--- src/rtl/rom_share_arb.sv ---
// Two-requester arbiter for the shared single-port RLE ROM.
// Video has priority; audio is forced through after MAX_WAIT denials.
module rom_share_arb #(
  parameter int          ADDR_W     = 18,
  parameter int          DATA_W     = 8,
  parameter int          MAX_WAIT   = 4,
  parameter logic [15:0] STARVE_MAX = 16'hFFFF
) (
  input  logic              clk,
  input  logic              rst,
  input  logic              v_req,
  input  logic [ADDR_W-1:0] v_addr,
  output logic              v_gnt,
  output logic              v_valid,
  input  logic              a_req,
  input  logic [ADDR_W-1:0] a_addr,
  output logic              a_gnt,
  output logic              a_valid,
  output logic [DATA_W-1:0] rd_data,
  output logic [ADDR_W-1:0] rom_addr,
  input  logic [DATA_W-1:0] rom_q,
  output logic [15:0]       starve_cnt
);

  logic [3:0] wait_cnt;
  logic       at_max;
  logic       forced;
  logic [1:0] tag1;
  logic [1:0] tag2;

  assign at_max = (wait_cnt == MAX_WAIT[3:0]);
  assign forced = v_req & a_req & at_max;

  // Same-cycle grant: video wins unless audio has waited its limit.
  assign v_gnt = ~rst & v_req & ~forced;
  assign a_gnt = ~rst & a_req & (~v_req | at_max);

  assign v_valid = tag2[1];
  assign a_valid = tag2[0];
  assign rd_data = rom_q;

  // Count consecutive audio denials; any audio win or idle audio clears it.
  always_ff @(posedge clk) begin
    if (rst) begin
      wait_cnt <= '0;
    end else if (a_gnt || !a_req) begin
      wait_cnt <= '0;
    end else if (v_gnt) begin
      wait_cnt <= wait_cnt + 4'd1;
    end
  end

  // Saturating tally of audio grants that had to be forced.
  always_ff @(posedge clk) begin
    if (rst) begin
      starve_cnt <= '0;
    end else if (forced && starve_cnt != STARVE_MAX) begin
      starve_cnt <= starve_cnt + 16'd1;
    end
  end

  // Register the winner's address; hold it when nobody is granted.
  always_ff @(posedge clk) begin
    if (rst) begin
      rom_addr <= '0;
    end else if (v_gnt) begin
      rom_addr <= v_addr;
    end else if (a_gnt) begin
      rom_addr <= a_addr;
    end
  end

  // Ownership tags ride alongside the two-cycle ROM read.
  always_ff @(posedge clk) begin
    if (rst) begin
      tag1 <= 2'b00;
      tag2 <= 2'b00;
    end else begin
      tag1 <= {v_gnt, a_gnt};
      tag2 <= tag1;
    end
  end

endmodule
--- config.mk ---
export PLATFORM = asap7
export DESIGN_NAME = rom_share_arb
export DESIGN_NICKNAME = d
export VERILOG_FILES = /design/src/rtl/rom_share_arb.sv
export SDC_FILE = /design/constraint.sdc
export NUM_CORES = 1
export LEC_CHECK = 0
export BUFFER_PORTS_ARGS = -buffer_cell BUFx3_ASAP7_75t_R
export CAP_MARGIN = 20
export CORE_ASPECT_RATIO = 1.1
export CORE_MARGIN = 1
export CORE_UTILIZATION = 54
export CORNER = BC
export CTS_CLUSTER_SIZE = 14
export DETAILED_ROUTE_END_ITERATION = 10
export PLACE_DENSITY = 0.87
export SLEW_MARGIN = 40
export SYNTH_ARGS = -nofsm -noshare
export SYNTH_HDL_FRONTEND = slang
export SYNTH_SLANG_ARGS = --single-unit
--- constraint.sdc ---
# times in ps, capacitances in fF
create_clock -name clk -period 295 [get_ports clk]
set_input_delay 59 -clock clk [delete_from_list [all_inputs] [get_ports clk]]
set_output_delay 59 -clock clk [all_outputs]
set_load 1 [all_outputs]
## After elaboration in Yosys (flattened, before gate mapping)

Index checks and enable logic that the tools add are counted.

| operators by class | value |
|---|---|
| $mul | 0 |
| equal/unequal tests | 2 |
| reductions and logical operators | 5 |
| mux-type cells | 2 |
| add/subtract/negate cells | 2 |
| bitwise operators | 10 |
| divide/modulo/power cells | 0 |
| order comparisons | 0 |
| shift operators | 0 |

Operators with widths:

| kind | number |
|---|---|
| $mux 18 | 2 |
| $add 16x1->16 const B | 1 |
| $ne 16x16->1 const B | 1 |
| $and 1x1->1 | 6 |
| $add 4x1->4 const B | 1 |
| $eq 4x3->1 const B | 1 |
| $not 1->1 | 3 |
| $reduce_bool 2->1 | 1 |
| $reduce_or 2->1 | 1 |
| $logic_and 1x1->1 | 1 |
| $logic_not 1->1 | 1 |
| $logic_or 1x1->1 | 1 |
| $or 1x1->1 | 1 |

| word-level totals | value |
|---|---|
| output and inout port bits | 46 |
| register bits | 42 |
| memories kept | 0 |
| bits of input ports | 48 |
| memory bits (read-only) | 0 |
| bits in latches | 0 |
| memory bits (writable) | 0 |

## Longest topological paths before layout

Gate-level depths: netlist of the first run.

| depth | value |
|---|---|
| word-level depth | 5 |
| depth in mapped cells | 7 |

## Least setup slack after synthesis of the first run

Ideal clock, no wire load.

| timing | value |
|---|---|
| path type | in2out |
| start point | input a_req |
| end point | output v_gnt |
| setup slack | 75.4 ps |
| cell stages on the path | 6 |
| required time | 236.0 ps |
| arrival | 160.6 ps |
| cell sequence | NAND2x1 > OR5x1 > BUFx3 > NAND2x1 > BUFx2 > INVx1 |

| between the ends | value |
|---|---|
| longest elaborated chain between the ends | 4 |

Ends and longest elaborated chain:

| what | line | source |
|---|---|---|
| start: declaration | 15 | `input logic a_req,` |
| $and 1x1->1 (2 in series) | 32 | `assign forced = v_req & a_req & at_max;` |
| $not 1->1 | 35 | `assign v_gnt = ~rst & v_req & ~forced;` |
| $and 1x1->1 | 35 |  |
| end: declaration | 13 | `output logic v_gnt,` |

No other way between the ends.

## Worst setup path after layout of the first run

| timing | value |
|---|---|
| start point | register wait_cnt[1] |
| end point | output v_gnt |

| between the ends | value |
|---|---|
| longest elaborated chain between the ends | 4 |

Ends and longest elaborated chain:

| what | line | source |
|---|---|---|
| start: declaration | 25 | `logic [3:0] wait_cnt;` |
| start signal: assignment | 49 | `wait_cnt <= wait_cnt + 4'd1;` |
| $eq 4x3->1 | 31 | `assign at_max = (wait_cnt == MAX_WAIT[3:0]);` |
| $and 1x1->1 | 32 |  |
| $not 1->1 | 35 |  |
| $and 1x1->1 | 35 |  |

No other way between the ends.

==> summary.md, run 1 <==
| Metric | Value |
|---|---|
| Yosys synthesis warning count | `1` |
| Post-synthesis adder-cell area fraction | `0%` |
| Wire length on M4 | `66 µm` |
| Async SR Flop Fraction | `0%` |
| Area occupied by multi-input gates | `15.2 µm²` |
| Worst setup path end | `v_gnt` |
| Pins Over Slew Limit | `0` |
| TritonRoute pass-1 iters | `2` |
| Tmin final | `262 ps` |
| Total die area | `92.2 µm²` |
| Reg-to-reg slack, setup | `77 ps` |
| #FFs+latches synth | `42` |
| Leading area contributor after synthesis | `DFFHQNx1` |
| Max-cap violations | `0` |
| Crit path max fanout | `9` |
| Starting Density | `55.5%` |
| Final nets | `373` |
| Worst min-delay path class | `in -> reg` |
| Xor/xnor share of the synthesized area | `3.60%` |
| WL per Instance | `1.63 µm` |
| P per Cell Area | `10,600 mW/mm²` |
| DRC | `0` |
| Worst skew pair latency | `40 ps` |
| Die height | `9.97 µm` |
| Placed Cells incl. Taps | `376` |
| Cell Area, Synth | `31.2 µm²` |
| Port Buffers | `77` |
| Post-synth top area share | `39.2%` |
| Netlist cell types | `26` |
| Via density | `6.29` |
| Synth cell count leaders | `43 x INVx1, 42 x DFFHQNx1, 24 x AND3x1` |
| Fin crit share | `88.9%` |
| Cell count after synthesis | `260` |
| Leakage Power | `24.4 nW` |
| Final-report setup violation count | `0` |
| Crit. Startpoint | `wait_cnt[1]` |
| CP arrival | `203 ps` |
| DR WL M3 | `276 µm` |
| Final Skew | `3.59 ps` |
| Remaining Overflow, GRT | `0` |
| Largest net degree at the start of global routing | `31` |
| Clk slew on worst S/H paths | `29 ps` |
| Sink count of the clock tree | `42` |
| CTS H-tree lvls | `2` |
| # hold bufs at CTS | `0` |
| Final hold vios | `0` |
| Simple-Gate Fraction of Synth Area | `25.7%` |
| Final instance count without filler cells | `384` |
| Status | `finished, final reports clean` |
| Final worst slack | `32.7 ps` |
| Post-CTS Resized | `0` |
| RSZ-0062 raised after global routing | `false` |
| Filler cell count | `317` |
| RR Startpoint | `wait_cnt[1]` |
| Ant diodes | `0` |
| Global-route wire length before repair | `1020 µm` |
| Overall via count from detail_route | `2,417` |
| Post-CTS Setup Bufs | `0` |
| Clock buffer depth | `2` |
| Crit. End Element | `primary output` |
| Vias in the first global route | `2,359` |
| Post-DP HPWL | `472 µm` |
| Avg Cell Area, Syn | `0.120 µm²` |
| Core Area | `56.2 µm²` |
| Register area share after synthesis | `39.2%` |
| Dominant synthesized flop cell | `DFFHQNx1` |
| Slew of the pin with the lowest slew margin | `60.3 ps` |
| Initial DRC Count | `59` |
| FF/Latch Area | `12.2 µm²` |
| ANT nets after route | `0` |
| Final TNS setup | `0 ps` |
| Place WS | `50.8 ps` |
| Final Wtd Congestion | `0.520` |
| Share of cells above drive strength 1 | `41.1%` |
| All-layer global routing usage | `8.47%` |
| Relative slew slack | `81.2%` |
| CTS Root Cell | `BUFx2` |
| Largest family of logic cells by synthesized area | `simple AND/OR/NAND/NOR gates` |
| Wire length on M2 | `237 µm` |
| RR Endpoint | `rom_addr[14]` |
| Syn_nets | `308` |
| Critical path data required time | `236 ps` |
| Io pins | `94` |
| Top post-synthesis cells by area | `DFFHQNx1 39%, OA211x2 8.2%, AND3x1 6.7%` |
| Max Clock Freq | `3810 MHz` |
| WL final | `627 µm` |
| Total CTS buffers | `5` |
| Area grow syn2layout | `24.6%` |
| Worst IR Drop VDD | `2890 µV` |
| R2R depth | `6` |
| Compound-Gate Fraction of Synth Area | `19.2%` |
| Die extent in x | `9.25 µm` |
| WS Path Type | `reg -> out` |
| CTS tree | `built` |
| Crit start category | `flop` |
| Std-Cell Rows | `29` |
| Most numerous cell in the Yosys netlist | `INVx1` |
[per-layer routing]
| metal | part of all wire, % | GRT usage, % |
|---|---|---|
| M7 | 0 | 0 |
| M6 | 0 | 0 |
| M5 | 7.3 | 4.08 |
| M4 | 11 | 2.98 |
| M3 | 44 | 16.3 |
| M2 | 38 | 18.2 |
[power by group]
group	switching (mW)	internal [mW]	total, mW
registers	0.00606	0.223	0.229
logic	0.0295	0.0451	0.0746
clock network	0.0735	0.0351	0.109
total	0.109	0.303	0.412
[worst max-delay path: stages, from the launching register on]
cell	delay [ps]
DFFHQNx1	49
INVx1	11
OR5x1	56
NAND2x1	24
INVx1	9
BUFx3	14
[logic make-up (layout without fill, tap and decap cells)]
kind of cell | count (synthesis) | after routing
compound gates | 56 | 56
xor+xnor | 7 | 7
simple gates | 87 | 87
flops | 42 | 42
buf+inv | 68 | 134
[per-stage QoR]
step,hold slack [ps],area [µm²],total power [mW],util (%)
after detailed placement,33.6,38.3,0.312,68.1
after global placement,32.9,38.3,0.312,68.1
final,28.1,38.9,0.412,69.2
after global routing,26.1,38.9,0.423,69.2
after CTS,27.0,38.9,0.414,69.2
after floorplan,32.7,31.2,0.283,-
[worst min-delay path by stage]
| stage | slack [ps] | start | endpoint | cells after the start |
|---|---|---|---|---|
| floorplan | 33 | tag1[0] | tag2[0] | 1 |
| finish | 28 | rst | starve_cnt[15] | 2 |
| global route | 26 | rst | starve_cnt[6] | 2 |
| CTS | 27 | rst | starve_cnt[15] | 2 |
| global placement | 33 | tag1[0] | tag2[0] | 1 |
| detailed placement | 34 | tag1[0] | tag2[0] | 1 |
[area by class of cell]
class | count | share of cell area (%)
clock inverters | 2 | 0.375
repair buffers | 82 | 18.6
multi-input cells | 150 | 39.0
flip-flops and latches | 42 | 31.5
clock buffers | 6 | 1.24
well taps | 58 | 4.35
inverters | 44 | 4.99
[state kept, by name, indices dropped and copies added (netlist names)]
register,count
starve_cnt,16
tag2,2
tag1,2
rom_addr,18
wait_cnt,4
[layout by cell type (no fill, tap or decap)]
cell type  synthesis  routed
AND2x2             7       7
AND3x1            24      24
AND3x2             1       1
AND4x1             2       2
AND5x1             1       1
AO21x1            21      21
AOI211x1           2       2
AOI21x1            2       2
BUFx2             20       5
BUFx3              3      81
BUFx4f             0       1
BUFx6f             1       1
DFFHQNx1          42      42
INVx1             43      43
INVx2              1       1
INVx3              0       2
NAND2x1           22      22
NOR2x1             5       5
NOR3x1             2       2
OA211x2           22      22
OA21x2             2       2
OAI21x1            7       7
OR2x2              4       4
OR3x1              7       7
OR4x1             10      10
OR5x1              2       2
XNOR2x2            6       6
XOR2x2             1       1
(Power assumes the default switching activity.)
==> run 2, diff against run 1 <==
--- a/config.mk
+++ b/config.mk
@@ -14,6 +14,7 @@
 export CTS_CLUSTER_SIZE = 14
 export DETAILED_ROUTE_END_ITERATION = 10
 export PLACE_DENSITY = 0.87
+export SETUP_SLACK_MARGIN = 50.0
 export SLEW_MARGIN = 40
 export SYNTH_ARGS = -nofsm -noshare
 export SYNTH_HDL_FRONTEND = slang
==> run 2 against run 1 <==
  * Maximum frequency grew 9.8%
  * First-iteration DRC count rose by 6.8%
  * Sequential cell count stayed put
  * Count of clock-buffer cells in the layout stayed put
  * Total power is 0.29% higher
  * Sequential share of layout area decreased by 0.29 points
  * Global-route usage grew 0.15 points
==> summary.md, run 2 (same netlist as run 1, synthesis figures left out) <==
| Metric | Value |
|---|---|
| Crit. End Element | `primary output` |
| P_sw | `110 µW` |
| All-layer global routing usage | `8.62%` |
| Port Buffers | `77` |
| Top flop regs | `rom_addr x18, starve_cnt x16, wait_cnt x4` |
| Comb pwr share | `18.3%` |
| Worst skew pair latency | `40 ps` |
| Clock buffer depth | `2` |
| Place WS | `50.8 ps` |
| DR WL M3 | `284 µm` |
| Slew of the pin with the lowest slew margin | `60.8 ps` |
| WL per Instance | `1.64 µm` |
| CTS Root Cell | `BUFx2` |
| Crit start category | `flop` |
| Final TNS setup | `0 ps` |
| WS Path Type | `reg -> out` |
| Ant diodes | `0` |
| CTS H-tree lvls | `2` |
| Vias in the first global route | `2,375` |
| TritonRoute pass-1 iters | `2` |
| RSZ-0062 raised after global routing | `false` |
| Clk slew on worst S/H paths | `30 ps` |
| Sw frac | `26.5%` |
| Initial DRC Count | `63` |
| Largest register FFs | `18` |
| Total die area | `92.2 µm²` |
| Final-report setup violation count | `0` |
| Filler cell count | `320` |
| Worst min-delay path class | `in -> reg` |
| Die height | `9.97 µm` |
| WL final | `638 µm` |
| Io pins | `94` |
| Critical path data required time | `236 ps` |
| Crit path max fanout | `3` |
| Final nets | `377` |
| # hold bufs at CTS | `0` |
| Post-DP HPWL | `472 µm` |
| Worst IR Drop VDD | `2890 µV` |
| Share of cells above drive strength 1 | `42.1%` |
| Wire length on M2 | `242 µm` |
| Via density | `6.33` |
| Max-cap violations | `0` |
| DRC | `0` |
| ANT nets after route | `0` |
| Global-route wire length before repair | `1040 µm` |
| Largest net degree at the start of global routing | `31` |
| Clock share of power | `26.3%` |
| Commonest non-fill, non-tap cell in the layout | `BUFx3` |
| Total CTS buffers | `5` |
| Final worst slack | `56.1 ps` |
| CTS tree | `built` |
| Final Skew | `3.71 ps` |
| Sequential Power Share | `55.4%` |
| Starting Density | `55.5%` |
| Top reg by flops | `rom_addr` |
| Die extent in x | `9.25 µm` |
| P per Cell Area | `10,500 mW/mm²` |
| Area grow syn2layout | `25.8%` |
| Fin crit share | `81.0%` |
| Leakage Power | `25.1 nW` |
| Tmin final | `239 ps` |
| Pins Over Slew Limit | `0` |
| Final Wtd Congestion | `0.520` |
| Overall via count from detail_route | `2,455` |
| Cell-internal power | `304 µW` |
| Most frequent cells in the layout | `85 x BUFx3, 43 x INVx1, 42 x DFFHQNx1, 24 x AND3x1` |
| Final hold vios | `0` |
| Max Clock Freq | `4190 MHz` |
| Remaining Overflow, GRT | `0` |
| Wire length on M4 | `64 µm` |
| Std-Cell Rows | `29` |
| Sink count of the clock tree | `42` |
| Relative slew slack | `81.0%` |
| Status | `finished, final reports clean` |
| Core Area | `56.2 µm²` |
| CP arrival | `180 ps` |
## run 2: worst max-delay path, stage by stage, from the launching register on
cell and delay [ps]:
DFFHQNx1 44, BUFx3 18, OR4x1 33, NAND2x1 13, AND3x1 19, BUFx3 13
## run 2: final timing paths
path,startpoint,endpoint,slack (ps),cells past startpoint
min reg2reg,tag1[1],tag2[1],34,1
max reg2reg,wait_cnt[3],starve_cnt[15],86,6
max,wait_cnt[2],a_gnt,56,5
min,rst,starve_cnt[6],28,2
## run 2: timing repair
item,CTS,global route
endpoints found under the setup margin,1,0
gates resized for setup,1,0
setup buffers,4,0
## run 2: metal layers
layer | up-vias | GRT usage [%] | part of all wire [%]
M7 | - | 0 | 0
M1 | 996 | - | -
M3 | 163 | 16.5 | 45
M4 | 59 | 2.98 | 10
M5 | 2 | 4.08 | 7.2
M2 | 1235 | 18.6 | 38
M6 | 0 | 0 | 0
## run 2: stage by stage
stage / cell area, µm² / std cells / hold slack [ps] / power [mW] / utilization [%]
after floorplan: 31.2 / 260 / 32.7 / 0.283 / -
after global placement: 38.3 / 376 / 32.9 / 0.312 / 68.1
after detailed placement: 38.3 / 376 / 33.6 / 0.312 / 68.1
after CTS: 39.3 / 388 / 27.0 / 0.415 / 69.8
after global routing: 39.3 / 388 / 25.8 / 0.424 / 69.8
final: 39.3 / 388 / 27.7 / 0.414 / 69.8
## run 2: cell type report
class / instances / area (µm²) / share of cell area (%)
tap: 58 / 1.69 / 4.31
sequential: 42 / 12.2 / 31.2
multi-input combinational: 150 / 15.2 / 38.7
inverter: 44 / 1.94 / 4.94
clock inverter: 2 / 0.146 / 0.371
timing repair buffer: 86 / 7.58 / 19.3
clock buffer: 6 / 0.481 / 1.23
## run 2: power groups by stage
stage / combinational (mW) / sequential [mW] / clock, mW
after CTS: 0.0758 / 0.229 / 0.110
after detailed placement: 0.0746 / 0.238 / 0
after floorplan: 0.0456 / 0.237 / 0
after global routing: 0.0790 / 0.230 / 0.116
final: 0.0756 / 0.229 / 0.109
after global placement: 0.0743 / 0.237 / 0
==> run 3, diff against run 2 <==
--- a/config.mk
+++ b/config.mk
@@ -9,11 +9,11 @@
 export CAP_MARGIN = 20
 export CORE_ASPECT_RATIO = 1.1
 export CORE_MARGIN = 1
-export CORE_UTILIZATION = 54
+export CORE_UTILIZATION = 45
 export CORNER = BC
 export CTS_CLUSTER_SIZE = 14
 export DETAILED_ROUTE_END_ITERATION = 10
-export PLACE_DENSITY = 0.87
+export PLACE_DENSITY = 0.77
 export SETUP_SLACK_MARGIN = 50.0
 export SLEW_MARGIN = 40
 export SYNTH_ARGS = -nofsm -noshare
==> constraint.sdc (replaced) <==
# times in ps, capacitances in fF
create_clock -name clk -period 215 [get_ports clk]
set_input_delay 43 -clock clk [delete_from_list [all_inputs] [get_ports clk]]
set_output_delay 43 -clock clk [all_outputs]
set_load 1 [all_outputs]
==> run 3 against run 2 <==
  * Sequential power increased by 37%
  * Sequential share of layout area decreased by 3.6 points
  * Hold slack got worse by 14 ps
  * Largest cell class unchanged
  * Setup slack got worse by 54 ps
  * Final cell count increased by 11%
==> summary.md, run 3 (same netlist as run 1, synthesis figures left out) <==
| Metric | Value |
|---|---|
| TritonRoute pass-1 iters | `2` |
| Crit. End Element | `primary output` |
| RSZ-0062 raised after global routing | `true` |
| Global-route wire length before repair | `1060 µm` |
| Clock share of power | `27.4%` |
| Die extent in x | `9.94 µm` |
| Total CTS buffers | `5` |
| Worst IR Drop VDD | `3680 µV` |
| Largest register FFs | `18` |
| Final Cell Area | `44.4 µm²` |
| All-layer global routing usage | `7.66%` |
| Place WS | `5.85 ps` |
| Final TNS setup | `0 ps` |
| Cell-internal power | `441 µW` |
| Overall via count from detail_route | `2,645` |
| WL per Instance | `1.60 µm` |
| Hold Path Sink | `tag2[1]` |
| Top reg by flops | `rom_addr` |
| Comb pwr share | `19.3%` |
| Reg-to-reg slack, setup | `5 ps` |
| Port Buffers | `77` |
| WS Path Type | `reg -> out` |
| CTS Root Cell | `BUFx2` |
| Hold path cells | `2` |
| Final Wtd Congestion | `0.514` |
| Max Clock Freq | `4690 MHz` |
| P per Cell Area | `13,300 mW/mm²` |
| CTS H-tree lvls | `2` |
| Sw frac | `25.1%` |
| Critical path data required time | `172 ps` |
| Max-cap violations | `0` |
| Leakage Power | `33.2 nW` |
| CTS tree | `built` |
| Core Area | `68.1 µm²` |
| DRC | `0` |
| Final worst slack | `1.74 ps` |
| Total die area | `107 µm²` |
| Share of cells above drive strength 1 | `51.1%` |
| Ant diodes | `0` |
| Fin crit share | `99.2%` |
| Crit start category | `flop` |
| Commonest non-fill, non-tap cell in the layout | `BUFx3` |
| Die height | `10.7 µm` |
| Post-DP HPWL | `468 µm` |
| Final-report setup violation count | `0` |
| Relative slew slack | `80.8%` |
| Most frequent cells in the layout | `109 x BUFx3, 41 x DFFHQNx1, 35 x INVx1, 24 x AND3x1, 22 x OA211x2` |
| CP arrival | `170 ps` |
| Final nets | `415` |
| RR Endpoint | `starve_cnt[15]` |
| Starting Density | `45.8%` |
| Final hold vios | `0` |
| ANT nets after route | `0` |
| R2R depth | `8` |
| # hold bufs at CTS | `0` |
| Std-Cell Rows | `32` |
| Placement Cell Area | `39.7 µm²` |
| Vias in the first global route | `2,461` |
| Worst skew pair latency | `40 ps` |
| Sink count of the clock tree | `42` |
| Remaining Overflow, GRT | `0` |
| Worst min-delay path class | `in -> reg` |
| Slew of the pin with the lowest slew margin | `61.4 ps` |
| Crit path max fanout | `2` |
| Io pins | `94` |
| RR Startpoint | `wait_cnt[1]` |
| Top flop regs | `rom_addr x18, starve_cnt x16, wait_cnt x4` |
| Hold_sp | `rst` |
| Clock buffer depth | `2` |
| Pins Over Slew Limit | `0` |
| P_sw | `148 µW` |
| Status | `finished, final reports clean` |
| Clk slew on worst S/H paths | `29 ps` |
| Initial DRC Count | `80` |
| Largest net degree at the start of global routing | `37` |
| WL final | `692 µm` |
| Sequential Power Share | `53.3%` |
| Final Skew | `3.74 ps` |
| Area grow syn2layout | `42.3%` |
| Tmin final | `213 ps` |
| Via density | `6.12` |
run 3: cell count changes in the layout (fill, tap and decap cells not counted), sizes merged:
cell | before | now
INV | 46 | 44
OR3 | 7 | 8
BUF | 92 | 131
run 3: metrics by stage:
stage / util (%) / total power [mW] / cells / hold slack (ps)
2_1_floorplan: - / 0.389 / 260 / 32.7
3_3_place_gp: 58.3 / 0.431 / 394 / 32.9
3_5_place_dp: 58.3 / 0.431 / 394 / 33.0
4_1_cts: 62.9 / 0.590 / 421 / 13.1
5_1_grt: 65.2 / 0.603 / 432 / 13.0
6_report: 65.2 / 0.590 / 432 / 13.7
run 3: power groups by stage:
stage	clock network, mW	registers [mW]	logic (mW)
2_1_floorplan	0	0.325	0.0643
3_3_place_gp	0	0.326	0.105
3_5_place_dp	0	0.326	0.105
4_1_cts	0.162	0.314	0.113
5_1_grt	0.169	0.315	0.119
6_report	0.162	0.314	0.114
run 3: how the worst max path moves through the flow:
stage                             start             end  slack (ps)
after floorplan           starve_cnt[4]  starve_cnt[10]          25
after global routing        wait_cnt[1]           v_gnt          -4
after CTS                   wait_cnt[2]           v_gnt           2
after global placement            a_req  starve_cnt[15]           7
after detailed placement          a_req  starve_cnt[15]           6
final                       wait_cnt[1]           v_gnt           2
run 3: repair_timing:
action,CTS,global route
setup buffers,15,9
pin swaps,10,17
endpoints found under the setup margin,42,48
gates cloned,4,2
resized for setup,19,16
run 3: final cells by class:
type	instances	area (µm²)
fill	380	23.7
multi-input combinational	151	15.5
sequential	42	12.3
timing repair buffer	123	12.0
inverter	44	2.10
tap	64	1.87
clock buffer	8	0.714
run 3: metal layers:
metal  wire length, µm  vias up  global-route usage [%]
M7                   0        -                       0
M6                   0        0                   0.181
M5                  51        6                    3.70
M4                  57       63                    2.56
M3                 331      150                    15.6
M2                 251     1353                    15.5
M1                   -     1073                       -
run 3: critical path, stage by stage (launching register included):
cell and delay [ps]:
DFFHQNx1 43, INVx1 9, OR5x1 34, BUFx6f 15, NAND2x2 9, INVx1 7, BUFx3 13
